**config.mk**
```make
export PLATFORM = ihp-sg13g2
export DESIGN_NAME = quad_encoder_if
export DESIGN_NICKNAME = d
export VERILOG_FILES = /design/src/rtl/quad_encoder_pkg.sv /design/src/rtl/quad_input_filter.sv /design/src/rtl/quad_encoder_if.sv
export SDC_FILE = /design/constraint.sdc
export NUM_CORES = 1
export LEC_CHECK = 0
export BUFFER_PORTS_ARGS = -buffer_cell sg13g2_buf_1
export CAP_MARGIN = 10
export CORE_MARGIN = 20
export CORE_UTILIZATION = 39
export CTS_CLUSTER_DIAMETER = 60
export DETAILED_ROUTE_END_ITERATION = 6
export PLACE_DENSITY = 0.54
export REMOVE_ABC_BUFFERS = 1
export SLEW_MARGIN = 20
export SYNTH_ARGS = -nofsm -noshare
export SYNTH_HDL_FRONTEND = slang
export SYNTH_SLANG_ARGS = --single-unit
```
**constraint.sdc**
```tcl
create_clock -name clk -period 3.2 [get_ports clk]
set_input_delay 0.64 -clock clk [delete_from_list [all_inputs] [get_ports clk]]
set_output_delay 0.64 -clock clk [all_outputs]
set_load 0.01 [all_outputs]
```
**src/rtl/quad_encoder_pkg.sv**
```systemverilog
// rtl/quad_encoder_pkg.sv - register map, bit indices and step decode for the encoder front-end
package quad_encoder_pkg;

  localparam logic [1:0] ADDR_POSITION = 2'd0;
  localparam logic [1:0] ADDR_VELOCITY = 2'd1;
  localparam logic [1:0] ADDR_STATUS   = 2'd2;
  localparam logic [1:0] ADDR_CTRL     = 2'd3;

  localparam int STATUS_ERR_BIT = 0;
  localparam int STATUS_DIR_BIT = 1;
  localparam int CTRL_EN_BIT    = 0;
  localparam int CTRL_INV_BIT   = 1;

  typedef enum logic [1:0] {
    STEP_NONE = 2'd0,
    STEP_FWD  = 2'd1,
    STEP_REV  = 2'd2,
    STEP_ERR  = 2'd3
  } step_t;

  // Forward order is 00 -> 01 -> 11 -> 10 -> 00, states written as {A,B}.
  function automatic step_t decode_step(input logic [1:0] prev, input logic [1:0] cur);
    if (prev == cur) return STEP_NONE;
    if ((prev ^ cur) == 2'b11) return STEP_ERR;
    case ({prev, cur})
      4'b0001, 4'b0111, 4'b1110, 4'b1000: return STEP_FWD;
      default: return STEP_REV;
    endcase
  endfunction

endpackage

```
**src/rtl/quad_input_filter.sv**
```systemverilog
// rtl/quad_input_filter.sv - 2-FF synchroniser and stability filter for the A/B pair
module quad_input_filter #(
  parameter int FILT_LEN = 4
) (
  input  logic       clk,
  input  logic       reset,
  input  logic [1:0] raw,
  output logic [1:0] filt
);

  localparam int CNT_BITS = $clog2(FILT_LEN + 1);
  localparam logic [CNT_BITS-1:0] CNT_MAX = CNT_BITS'(FILT_LEN);

  logic [1:0]          sync1;
  logic [1:0]          sync2;
  logic [1:0]          cand;
  logic [CNT_BITS-1:0] cnt;

  always_ff @(posedge clk) begin
    if (reset) begin
      sync1 <= 2'b00;
      sync2 <= 2'b00;
      cand  <= 2'b00;
      cnt   <= '0;
      filt  <= 2'b00;
    end else begin
      sync1 <= raw;
      sync2 <= sync1;
      if (sync2 != cand) begin
        cand <= sync2;
        cnt  <= CNT_BITS'(1);
      end else if (cnt != CNT_MAX) begin
        cnt <= cnt + CNT_BITS'(1);
      end
      // A candidate that has collected FILT_LEN matching samples is committed.
      if (cnt == CNT_MAX) filt <= cand;
    end
  end

endmodule

```
**src/rtl/quad_encoder_if.sv**
```systemverilog
// rtl/quad_encoder_if.sv - x4 quadrature decoder with position/velocity registers on Avalon-MM
module quad_encoder_if
  import quad_encoder_pkg::*;
#(
  parameter int CNT_W      = 32,
  parameter int FILT_LEN   = 4,
  parameter int VEL_PERIOD = 50000
) (
  input  logic        clk,
  input  logic        reset,
  input  logic        enc_a,
  input  logic        enc_b,
  input  logic [1:0]  avs_address,
  input  logic        avs_read,
  input  logic        avs_write,
  input  logic [31:0] avs_writedata,
  output logic [31:0] avs_readdata
);

  localparam int PER_W = $clog2(VEL_PERIOD);
  localparam logic [PER_W-1:0] PER_LAST = PER_W'(VEL_PERIOD - 1);

  logic [1:0]              filt_ab;
  logic [1:0]              prev_ab;
  logic signed [CNT_W-1:0] position;
  logic signed [CNT_W-1:0] velocity;
  logic signed [CNT_W-1:0] window_sample;
  logic signed [CNT_W-1:0] delta;
  logic [PER_W-1:0]        per_cnt;
  logic                    err;
  logic                    dir;
  logic [1:0]              ctrl;
  step_t                   step;
  logic                    counted;
  logic                    neg;
  logic                    pos_wr;
  logic                    status_wr;
  logic                    ctrl_wr;
  logic [31:0]             rd_mux;

  quad_input_filter #(.FILT_LEN(FILT_LEN)) u_filter (
    .clk   (clk),
    .reset (reset),
    .raw   ({enc_a, enc_b}),
    .filt  (filt_ab)
  );

  always_comb begin
    step      = decode_step(prev_ab, filt_ab);
    counted   = ctrl[CTRL_EN_BIT] && (step == STEP_FWD || step == STEP_REV);
    neg       = (step == STEP_REV) ^ ctrl[CTRL_INV_BIT];
    delta     = neg ? {CNT_W{1'b1}} : CNT_W'(1);
    pos_wr    = avs_write && (avs_address == ADDR_POSITION);
    status_wr = avs_write && (avs_address == ADDR_STATUS);
    ctrl_wr   = avs_write && (avs_address == ADDR_CTRL);
  end

  always_ff @(posedge clk) begin
    if (reset) begin
      prev_ab       <= 2'b00;
      position      <= '0;
      velocity      <= '0;
      window_sample <= '0;
      per_cnt       <= '0;
      err           <= 1'b0;
      dir           <= 1'b0;
      ctrl          <= 2'b01;
    end else begin
      prev_ab <= filt_ab;
      // A host load takes priority over a step decoded in the same cycle.
      if (pos_wr) position <= CNT_W'(avs_writedata);
      else if (counted) position <= position + delta;
      if (counted) dir <= neg;
      err <= (step == STEP_ERR) | (err & ~(status_wr & avs_writedata[STATUS_ERR_BIT]));
      if (ctrl_wr) ctrl <= avs_writedata[1:0];
      if (per_cnt == PER_LAST) begin
        per_cnt       <= '0;
        velocity      <= position - window_sample;
        window_sample <= position;
      end else begin
        per_cnt <= per_cnt + PER_W'(1);
      end
      // Rebase the window on a position load so the next delta is not polluted.
      if (pos_wr) window_sample <= CNT_W'(avs_writedata);
    end
  end

  always_comb begin
    rd_mux = '0;
    case (avs_address)
      ADDR_POSITION: rd_mux = 32'(position);
      ADDR_VELOCITY: rd_mux = 32'(velocity);
      ADDR_STATUS: begin
        rd_mux[STATUS_ERR_BIT] = err;
        rd_mux[STATUS_DIR_BIT] = dir;
      end
      default: rd_mux[1:0] = ctrl;
    endcase
  end

  always_ff @(posedge clk) begin
    if (reset) avs_readdata <= '0;
    else if (avs_read) avs_readdata <= rd_mux;
  end

endmodule

```
==> results of run 1 <==
cell families after synthesis:
group | Yosys count
flip-flops | 161
AO/OA/AOI/OAI | 331
XOR/XNOR | 104
multiplexers | 20
AND/OR/NAND/NOR | 490
buffers and inverters | 152
other | 1
metal layers:
metal	global-route usage, %	wire, um
Metal5	0	0
Metal3	13.6	18500
Metal2	19.3	20800
Metal4	0.0657	879
cell usage in the layout (no fill, tap or decap), drive strengths merged:
cell type,Yosys,routed
nor4,14,14
or3,2,2
mux2,18,18
and4,7,7
a21oi,178,178
nor3,32,32
nand2,124,124
a21o,7,7
nor2b,64,64
a22oi,38,38
tiehi,1,161
a221oi,10,10
nand3,39,39
nand2b,34,34
nand4,33,33
dfrbpq,161,161
nand3b,4,4
nor2,111,111
and3,5,5
xor2,32,32
xnor2,72,72
or4,8,8
buf,111,225
inv,41,42
o21ai,98,98
mux4,2,2
and2,8,8
or2,5,5
worst max-delay path: cells and delay by family, from the launching register on:
family,cells,cell delay (ns)
AOI/OAI and AO/OA,6,1.08
and+or+nand+nor,3,0.51
buffers and inverters,1,0.18
DFF,1,0.22
muxes,1,0.19
power by group:
group / total (uW) / switching (uW) / internal, uW
combinational: 540 / 332 / 208
sequential: 2830 / 42.4 / 2790
clock: 2180 / 696 / 1480
total: 5550 / 1070 / 4480
path summary, 6_finish.rpt:
| path | start | end | slack, ns | cells after the start |
|---|---|---|---|---|
| setup / recovery | position[1] | velocity[14] | 0.89 | 11 |
| setup reg to reg | position[1] | velocity[14] | 0.89 | 11 |
| hold reg to reg | u_filter.sync1[0] | u_filter.sync2[0] | 0.26 | 1 |
| hold / removal | u_filter.sync1[0] | u_filter.sync2[0] | 0.26 | 1 |
final cells by class:
type,instances,area (um^2)
inverters,41,225
flip-flops and latches,161,7890
clock inverters,1,5.44
multi-input cells,945,9390
clock buffers,49,1500
repair buffers,176,1290
fillers,2861,24600
tie cells,161,1170
per-stage QoR:
step                      hold WS (ns)  setup TNS (ns)  total power [uW]
final                            0.259               0              5550
after global routing             0.268               0              5740
after CTS                        0.262               0              5580
after detailed placement         0.254               0              3390
after global placement           0.249               0              3390
after floorplan                  0.243          -17.61              3230
flip-flops by register name, summed over array words and instances, names as in the netlist, 2 cells and up:
signal,cells
u_filter.sync1,2
velocity,32
ctrl,2
position,32
u_filter.sync2,2
avs_readdata,32
u_filter.filt,2
prev_ab,2
window_sample,32
per_cnt,16
u_filter.cnt,3
u_filter.cand,2
==> impl_metrics.ini, run 1 <==
[outcome]
outcome = finished with violations
violations = max-fanout violations

[routing]
detail-route-antenna-nets = 0
drt_iter0_drc = 416
drtPass1Iterations = 5
drt-vias-per-instance = 5.92
post-route-drc-count = 0
wl_per_cell_um = 26.2
num_vias = 9083
wirelength_um = 40200

[timing]
finalCritPeriodShare_pct = 72.2
report.final.setup_viol = 0
rsz0062_at_grt = no
drv_fanout = 1
drv_slew = 0
hold_violations = 0
clock_skew_ns = 0.00824
setup_slack_ns = 0.891
tightest_slew_ns = 0.648
max-slew-margin-rel_pct = 74.1
period_needed_ns = 2.31
clock.fmax_ghz = 0.433

[logic_synthesis]
ys_seq_area_share_pct = 42.6
synthMuxAreaShare_pct = 2.18
synthDistinctLibCells = 39
synth-xor-area-share_pct = 8.16
synthTopCellsByArea = dfrbpq_1 (43%), a21oi_1 (8.7%), xnor2_1 (5.6%)
yosys-top-cells-count = a21oi_1 (177), dfrbpq_1 (161), nand2_1 (121), nor2_1 (110), o21ai_1 (98)
synth_compound_area_share_pct = 17.1
synth_comb_area_leader = simple AND/OR/NAND/NOR gates
synth-simple-area-share_pct = 23.4
ys_warn_count = 1
synth_top_area_cell = dfrbpq_1
ys_ff_latch = 161
ys.flop_type = dfrbpq_1
synth_most_common_cell = a21oi_1
syn_inst = 1259
synth_top_cell_area_share_pct = 42.6
avgSynthCellArea_um2 = 14.7
netlist_area_um2 = 18500

[die]
ios = 72
core-area_um2 = 46000
nWellTaps = 0
initial_core_util_pct = 40.2
die_h_um = 258
placementRows = 56
die_w_um = 258
die_area_um2 = 66500

[setup_path]
cp_cell_sequence = buf_1 -> nor2b_1 -> o21ai_1 -> a21oi_1 -> a221oi_1 -> nor4_1 -> nor4_2 -> a21oi_1 -> o21ai_1 -> mux2_1 -> o21ai_1
critPathLaunchType = flop
critPathSlowestCell = a221oi_1
crit_fanout = 7
path_class = flop to flop
endpoint_kind = flop
worst_path_most_repeated_cell = o21ai_1
cp.arrival_ns = 2.55
cp_data_required_time_ns = 3.44
critPathMaxStageDelay_ns = 0.41

[clock_tree]
cts.clk_slew.worst_paths_ns = 0.03
htree_levels = 5
ctsResizeCount = 0
cts-root-buf = buf_8
clk-insertion-delay-late_ns = 0.37
cts.sinks = 161
cts_buffers = 49
cts_tree = built
hold_buffers = 0
clockBufferDepth = 3
cts_setup_buffers = 0

[layout]
syn2layout_area_growth_pct = 16.0
drive_gt1_share_pct = 4.56
final_core_util_pct = 46.6
diodes = 0
nets = 1575
finalInstanceArea_um2 = 21500
stdcell_count = 1534

[placement]
postPlaceCellArea_um2 = 20000
port_buffers = 71
hpwlAfterDp_um = 31900
gp_congestion = 0.480
place_ws_ns = 0.908
dp_cells = 1484

[worst_hold_path]
hold_class = flop to flop

[global_routing]
grt_start_max_net_pins = 17
grt_pass1_vias = 9395
grt_use_total_pct = 8.10
grt_antenna_before_repair = 0
overflow = 0
grt_pass1_wl_um = 62800

[job]
cap_violations = 0

[power_and_ir_drop]
power_density_nw_per_um2 = 259
cellLeakagePower_uw = 1.61
peakVddDrop_v = 0.00488
Power figures use the tool's default switching activity.
==> run 2, diff against run 1 <==
--- a/config.mk
+++ b/config.mk
@@ -5,6 +5,7 @@
 export SDC_FILE = /design/constraint.sdc
 export NUM_CORES = 1
 export LEC_CHECK = 0
+export ABC_AREA = 1
 export BUFFER_PORTS_ARGS = -buffer_cell sg13g2_buf_1
 export CAP_MARGIN = 10
 export CORE_MARGIN = 20
==> constraint.sdc (replaced) <==
create_clock -name clk -period 2.3 [get_ports clk]
set_input_delay 0.46 -clock clk [delete_from_list [all_inputs] [get_ports clk]]
set_output_delay 0.46 -clock clk [all_outputs]
set_load 0.01 [all_outputs]
==> impl_metrics.ini, run 2 <==
[outcome]
outcome = finished with violations
violations = max-fanout violations, negative setup slack

[logic_synthesis]
syn_inst = 1324
ys_warn_count = 1
synth_top_area_cell = dfrbpq_1
ys_seq_area_share_pct = 43.4
yosys-top-cells-count = nand2_1 (186), a21oi_1 (177), nor2_1 (163), dfrbpq_1 (161), o21ai_1 (120)
ys.flop_type = dfrbpq_1
avgSynthCellArea_um2 = 13.7
synth_most_common_cell = nand2_1
synthDistinctLibCells = 29
synthTopCellsByArea = dfrbpq_1 (43%), a21oi_1 (8.8%), nand2_1 (7.4%)
synth_top_cell_area_share_pct = 43.4
netlist_area_um2 = 18200
ys_ff_latch = 161

[global_routing]
overflow = 0
grt_pass1_wl_um = 70500
grt_pass1_vias = 11016
grt_start_max_net_pins = 17
grt_antenna_before_repair = 0
grt_use_total_pct = 9.18

[placement]
port_buffers = 71
gp_congestion = 0.489
hpwlAfterDp_um = 32300

[clock_tree]
cts_tree = built
hold_buffers = 0
cts_buffers = 49
cts.sinks = 161
clockBufferDepth = 3
cts-root-buf = buf_8
htree_levels = 5
cts.clk_slew.worst_paths_ns = 0.03
clk-insertion-delay-late_ns = 0.37

[power_and_ir_drop]
cellLeakagePower_uw = 1.45
power_density_nw_per_um2 = 354
peakVddDrop_v = 0.0168

[setup_path]
crit_fanout = 2
endpoint_kind = flop
path_class = flop to flop
critPathSlowestCell = dfrbpq_2
critPathLaunchType = flop
worst_path_most_repeated_cell = buf_1
cp_data_required_time_ns = 2.56
critPathLaunch = window_sample[0]
cp.arrival_ns = 3.13
critPathMaxStageDelay_ns = 0.18
crit-reg2reg-launch = window_sample[0]

[routing]
drtPass1Iterations = 5
post-route-drc-count = 0
num_vias = 10561
wl_per_cell_um = 22.7
drt_iter0_drc = 442
detail-route-antenna-nets = 0
drt-vias-per-instance = 5.41
wirelength_um = 44300

[layout]
diodes = 0
fillers = 2769
final_cell_mix = buf_1 (455), a21oi_1 (169), tiehi (161)
nets = 1993
drive_gt1_share_pct = 10.6
final_core_util_pct = 52.8
syn2layout_area_growth_pct = 32.4
layout_commonest_cell = buf_1

[timing]
clock.fmax_ghz = 0.348
drv_slew = 0
setup_slack_ns = -0.572
timing.hold.ws_ns = 0.232
tightest_slew_ns = 0.557
max-slew-margin-rel_pct = 77.8
rsz0062_at_grt = yes
drv_fanout = 1
clock_skew_ns = 0.00648
hold_violations = 0
report.final.setup_viol = 25
finalCritPeriodShare_pct = 125
period_needed_ns = 2.87

[worst_hold_path]
hold_class = primary input to flop
min_from = enc_b

[die]
die_h_um = 256
die_area_um2 = 65500
die_w_um = 256
initial_core_util_pct = 39.8
nWellTaps = 0
ios = 72
core-area_um2 = 45600
placementRows = 56

[job]
cap_violations = 0
## run 2: changes by cell type in the layout (fill, tap and decap cells not counted), moves of 13 or more
cell / change
xnor2_1: -33
nand3_1: +13
nor2_1: +50
o21ai_1: +22
nand4_1: -33
inv_1: +69
a221oi_1: +19
nand2_2: +85
buf_1: +283
mux2_1: -18
buf_2: +28
xor2_1: -13
nor2b_1: -13
## run 2: final cells by class
cell class | count | area, um^2 | area share [%]
clock inverter | 1 | 5.44 | 0.0226
sequential | 161 | 7900 | 32.8
inverter | 113 | 622 | 2.59
clock buffer | 49 | 1500 | 6.25
tie | 161 | 1170 | 4.85
timing repair buffer | 494 | 3740 | 15.6
multi-input combinational | 973 | 9120 | 37.9
## run 2: cells by family (layout without fill, tap and decap cells)
group                  count (synthesis)  in the layout  share of synthesized area, %
other                                  1            161                        0.0399
flip-flops                           161            161                          43.4
buffers and inverters                189            657                          7.82
AO/OA/AOI/OAI                        369            369                          19.8
XOR/XNOR                              58             58                          4.63
AND/OR/NAND/NOR                      546            546                          24.3
## run 2: repair_timing
| item | in CTS | in global routing |
|---|---|---|
| pin swaps | 13 | 36 |
| setup buffers | 186 | 53 |
| setup endpoints to repair | 21 | 39 |
| gates resized for setup | 54 | 52 |
## run 2: report_power, final
group | switching, uW | internal [uW]
clock network | 990 | 2060
registers | 61.8 | 3930
logic | 843 | 621
total | 1890 | 6620
## run 2: stage by stage
| step | cells | cell area, um^2 | TNS [ns] | total power, uW | worst slack [ns] |
|---|---|---|---|---|---|
| finish | 1952 | 24100 | -5.35 | 8520 | -0.572 |
| global route | 1952 | 24100 | -12.03 | 8880 | -0.708 |
| CTS | 1982 | 24100 | -3.55 | 8470 | -0.312 |
| detailed placement | 1750 | 21100 | -3.77 | 5180 | -0.334 |
| global placement | 1750 | 21100 | -3.07 | 5170 | -0.296 |
| floorplan | 1408 | 18500 | -72.33 | 4720 | -1.38 |
## run 2: path summary, 6_finish.rpt
| kind | to | slack (ns) | depth (start not counted) |
|---|---|---|---|
| max | velocity[7] | -0.57 | 36 |
| min | u_filter.sync1[0] | 0.23 | 2 |
| max reg2reg | velocity[7] | -0.57 | 36 |
| min reg2reg | u_filter.sync2[0] | 0.26 | 1 |
## run 2: per-layer routing
layer | GRT usage, % | routed length (um)
Metal3 | 15.0 | 19700
Metal5 | 0 | 68
Metal2 | 21.8 | 22900
Metal4 | 0.768 | 1600
## run 2: worst max-delay path: cells and delay by family, from the launching register on
family                 cells  cell delay (ns)
AO/OA/AOI/OAI              2             0.21
buffers and inverters     25             1.73
flip-flops                 1             0.18
AND/OR/NAND/NOR            9             0.62
==> run 3, diff against run 2 <==
--- a/config.mk
+++ b/config.mk
@@ -17,4 +17,5 @@
 export SLEW_MARGIN = 20
 export SYNTH_ARGS = -nofsm -noshare
 export SYNTH_HDL_FRONTEND = slang
+export SYNTH_HIERARCHICAL = 1
 export SYNTH_SLANG_ARGS = --single-unit
==> impl_metrics.ini, run 3 <==
[logic_synthesis]
synth_top_area_cell = dfrbpq_1
ys_warn_count = 4
synthDistinctLibCells = 33
synthTopCellsByArea = dfrbpq_1 (44%), nand2_1 (8.0%), a21oi_1 (7.6%)
syn_inst = 1337
netlist_area_um2 = 18100
ys.flop_type = dfrbpq_1
yosys-top-cells-count = nand2_1 (199), dfrbpq_1 (161), nor2_1 (156), a21oi_1 (151), inv_1 (118)
ys_ff_latch = 161
ys_seq_area_share_pct = 43.5
synth_most_common_cell = nand2_1
avgSynthCellArea_um2 = 13.6
synth_top_cell_area_share_pct = 43.5

[clock_tree]
cts.sinks = 161
htree_levels = 5
cts_tree = built
cts-root-buf = buf_8
clockBufferDepth = 3
cts_buffers = 49
clk-insertion-delay-late_ns = 0.38
hold_buffers = 0
cts.clk_slew.worst_paths_ns = 0.03

[global_routing]
grt_pass1_vias = 11544
grt_use_total_pct = 9.74
grt_antenna_before_repair = 0
grt_start_max_net_pins = 17
overflow = 0
grt_pass1_wl_um = 74400

[die]
nWellTaps = 0
ios = 72
die_h_um = 256
die_area_um2 = 65300
core-area_um2 = 45500
initial_core_util_pct = 39.8
placementRows = 56
die_w_um = 256

[placement]
hpwlAfterDp_um = 32600
gp_congestion = 0.480
postPlaceCellArea_um2 = 21200
port_buffers = 71
place_ws_ns = -0.321

[layout]
syn2layout_area_growth_pct = 34.6
final_cell_mix = buf_1 (466), tiehi (161), dfrbpq_1 (153)
layout_commonest_cell = buf_1
diodes = 0
nets = 2019
drive_gt1_share_pct = 11.2
finalInstanceArea_um2 = 24400
fillers = 2775

[routing]
wl_per_cell_um = 23.0
drt_iter0_drc = 458
wirelength_um = 45500
detail-route-antenna-nets = 0
num_vias = 10708
post-route-drc-count = 0
drtPass1Iterations = 5
drt-vias-per-instance = 5.41

[power_and_ir_drop]
cellLeakagePower_uw = 1.42
clkPwrFrac_pct = 34.5
p_switching_uw = 2030
pwr-share-seq_pct = 45.4
peakVddDrop_v = 0.00900
p_comb_share_pct = 20.0
power_density_nw_per_um2 = 363
power.internal_uw = 6820
swShare_pct = 23.0

[timing]
max-slew-margin-rel_pct = 76.0
period_needed_ns = 2.68
clock.fmax_ghz = 0.374
rsz0062_at_grt = yes
drv_fanout = 1
finalCritPeriodShare_pct = 116
drv_slew = 0
hold_violations = 0
setup_tns_ns = -5.36
timing.hold.ws_ns = 0.234
setup_slack_ns = -0.376
tightest_slew_ns = 0.603
report.final.setup_viol = 28
clock_skew_ns = 0.00766

[setup_path]
r2r_end = position[30]
path_delay_family = simple AND/OR/NAND/NOR gates
endpoint_kind = flop
reg2reg_depth = 29
path_class = flop to flop
cp.arrival_ns = 2.93
worst_path_most_repeated_cell = nand2_2
cp_num_buf_inv = 3
critPathLaunchType = flop
cp_data_required_time_ns = 2.55
crit-reg2reg-launch = prev_ab[0]
critPathMaxStageDelay_ns = 0.19
critPathSlowestCell = dfrbpq_2
crit_fanout = 7
r2r_slack_ns = -0.38

[worst_hold_path]
holdPathEnd = u_filter/sync1[0]
hold_class = primary input to flop
min_from = enc_b
hold_depth = 2

[outcome]
outcome = finished with violations
violations = max-fanout violations, negative setup slack

[job]
cap_violations = 0
## run 3: changes by cell type in the layout (fill, tap and decap cells not counted), moves of 5 or more
| cell | before | now |
|---|---|---|
| a21oi_1 | 169 | 143 |
| o21ai_1 | 120 | 108 |
| nand4_1 | 0 | 5 |
| buf_1 | 455 | 466 |
| nand2_1 | 129 | 140 |
| inv_1 | 110 | 117 |
| a22oi_1 | 38 | 63 |
| xnor2_1 | 39 | 45 |
| nor2_1 | 160 | 149 |
| buf_2 | 31 | 36 |
## run 3: timing repair
item | 4_1_cts | 5_1_grt
resized for setup | 68 | 64
setup buffers | 273 | 39
setup endpoints to repair | 24 | 44
pin swaps | 25 | 47
## run 3: worst max-delay path by stage
stage                startpoint  slack (ns)            to  cells after the start
4_1_cts              prev_ab[0]       -0.33   position[1]                     36
6_report             prev_ab[0]       -0.38  position[30]                     29
5_1_grt              prev_ab[1]       -0.62  position[30]                     32
3_3_place_gp   u_filter/filt[1]       -0.30  position[22]                     26
2_1_floorplan    avs_address[0]       -1.09  position[30]                      7
3_5_place_dp        position[1]       -0.32  velocity[30]                     36
## run 3: layout make-up
| cell class | count | area [um^2] | area share [%] |
|---|---|---|---|
| Clock inverter | 1 | 5.44 | 0.0223 |
| Inverter | 121 | 675 | 2.77 |
| Timing Repair Buffer | 513 | 3930 | 16.1 |
| Tie cell | 161 | 1170 | 4.79 |
| Clock buffer | 49 | 1500 | 6.16 |
| Multi-Input combinational cell | 972 | 9210 | 37.8 |
| Sequential cell | 161 | 7900 | 32.4 |
## run 3: cell families after synthesis
kind of cell / Yosys count / share of synthesized area, %
XOR/XNOR: 65 / 5.21
AO/OA/AOI/OAI: 352 / 19.1
other: 2 / 0.0801
flip-flops: 161 / 43.5
buffers and inverters: 202 / 7.30
AND/OR/NAND/NOR: 555 / 24.8
## run 3: power groups by stage
stage	Clock (uW)	Sequential (uW)	Combinational [uW]
final	3060	4020	1770
after floorplan	0	4050	770
after global routing	3230	4030	1990
after CTS	3100	4020	1710
after global placement	0	4050	1270
after detailed placement	0	4050	1270
## run 3: per-layer routing
layer   routed length (um)  track usage (%)  up-vias
Metal5                 105                0        -
Metal2               22900             22.8     4712
Metal3               20100             15.4      282
Metal4                2460             1.72        8
Metal1                   -                -     5706
## run 3: metrics by stage
step / util [%] / power [uW] / cells
after global placement: 46.5 / 5310 / 1762
after detailed placement: 46.5 / 5320 / 1762
final: 53.6 / 8850 / 1978
after global routing: 53.6 / 9250 / 1978
after floorplan: - / 4820 / 1415
after CTS: 54.7 / 8820 / 2082
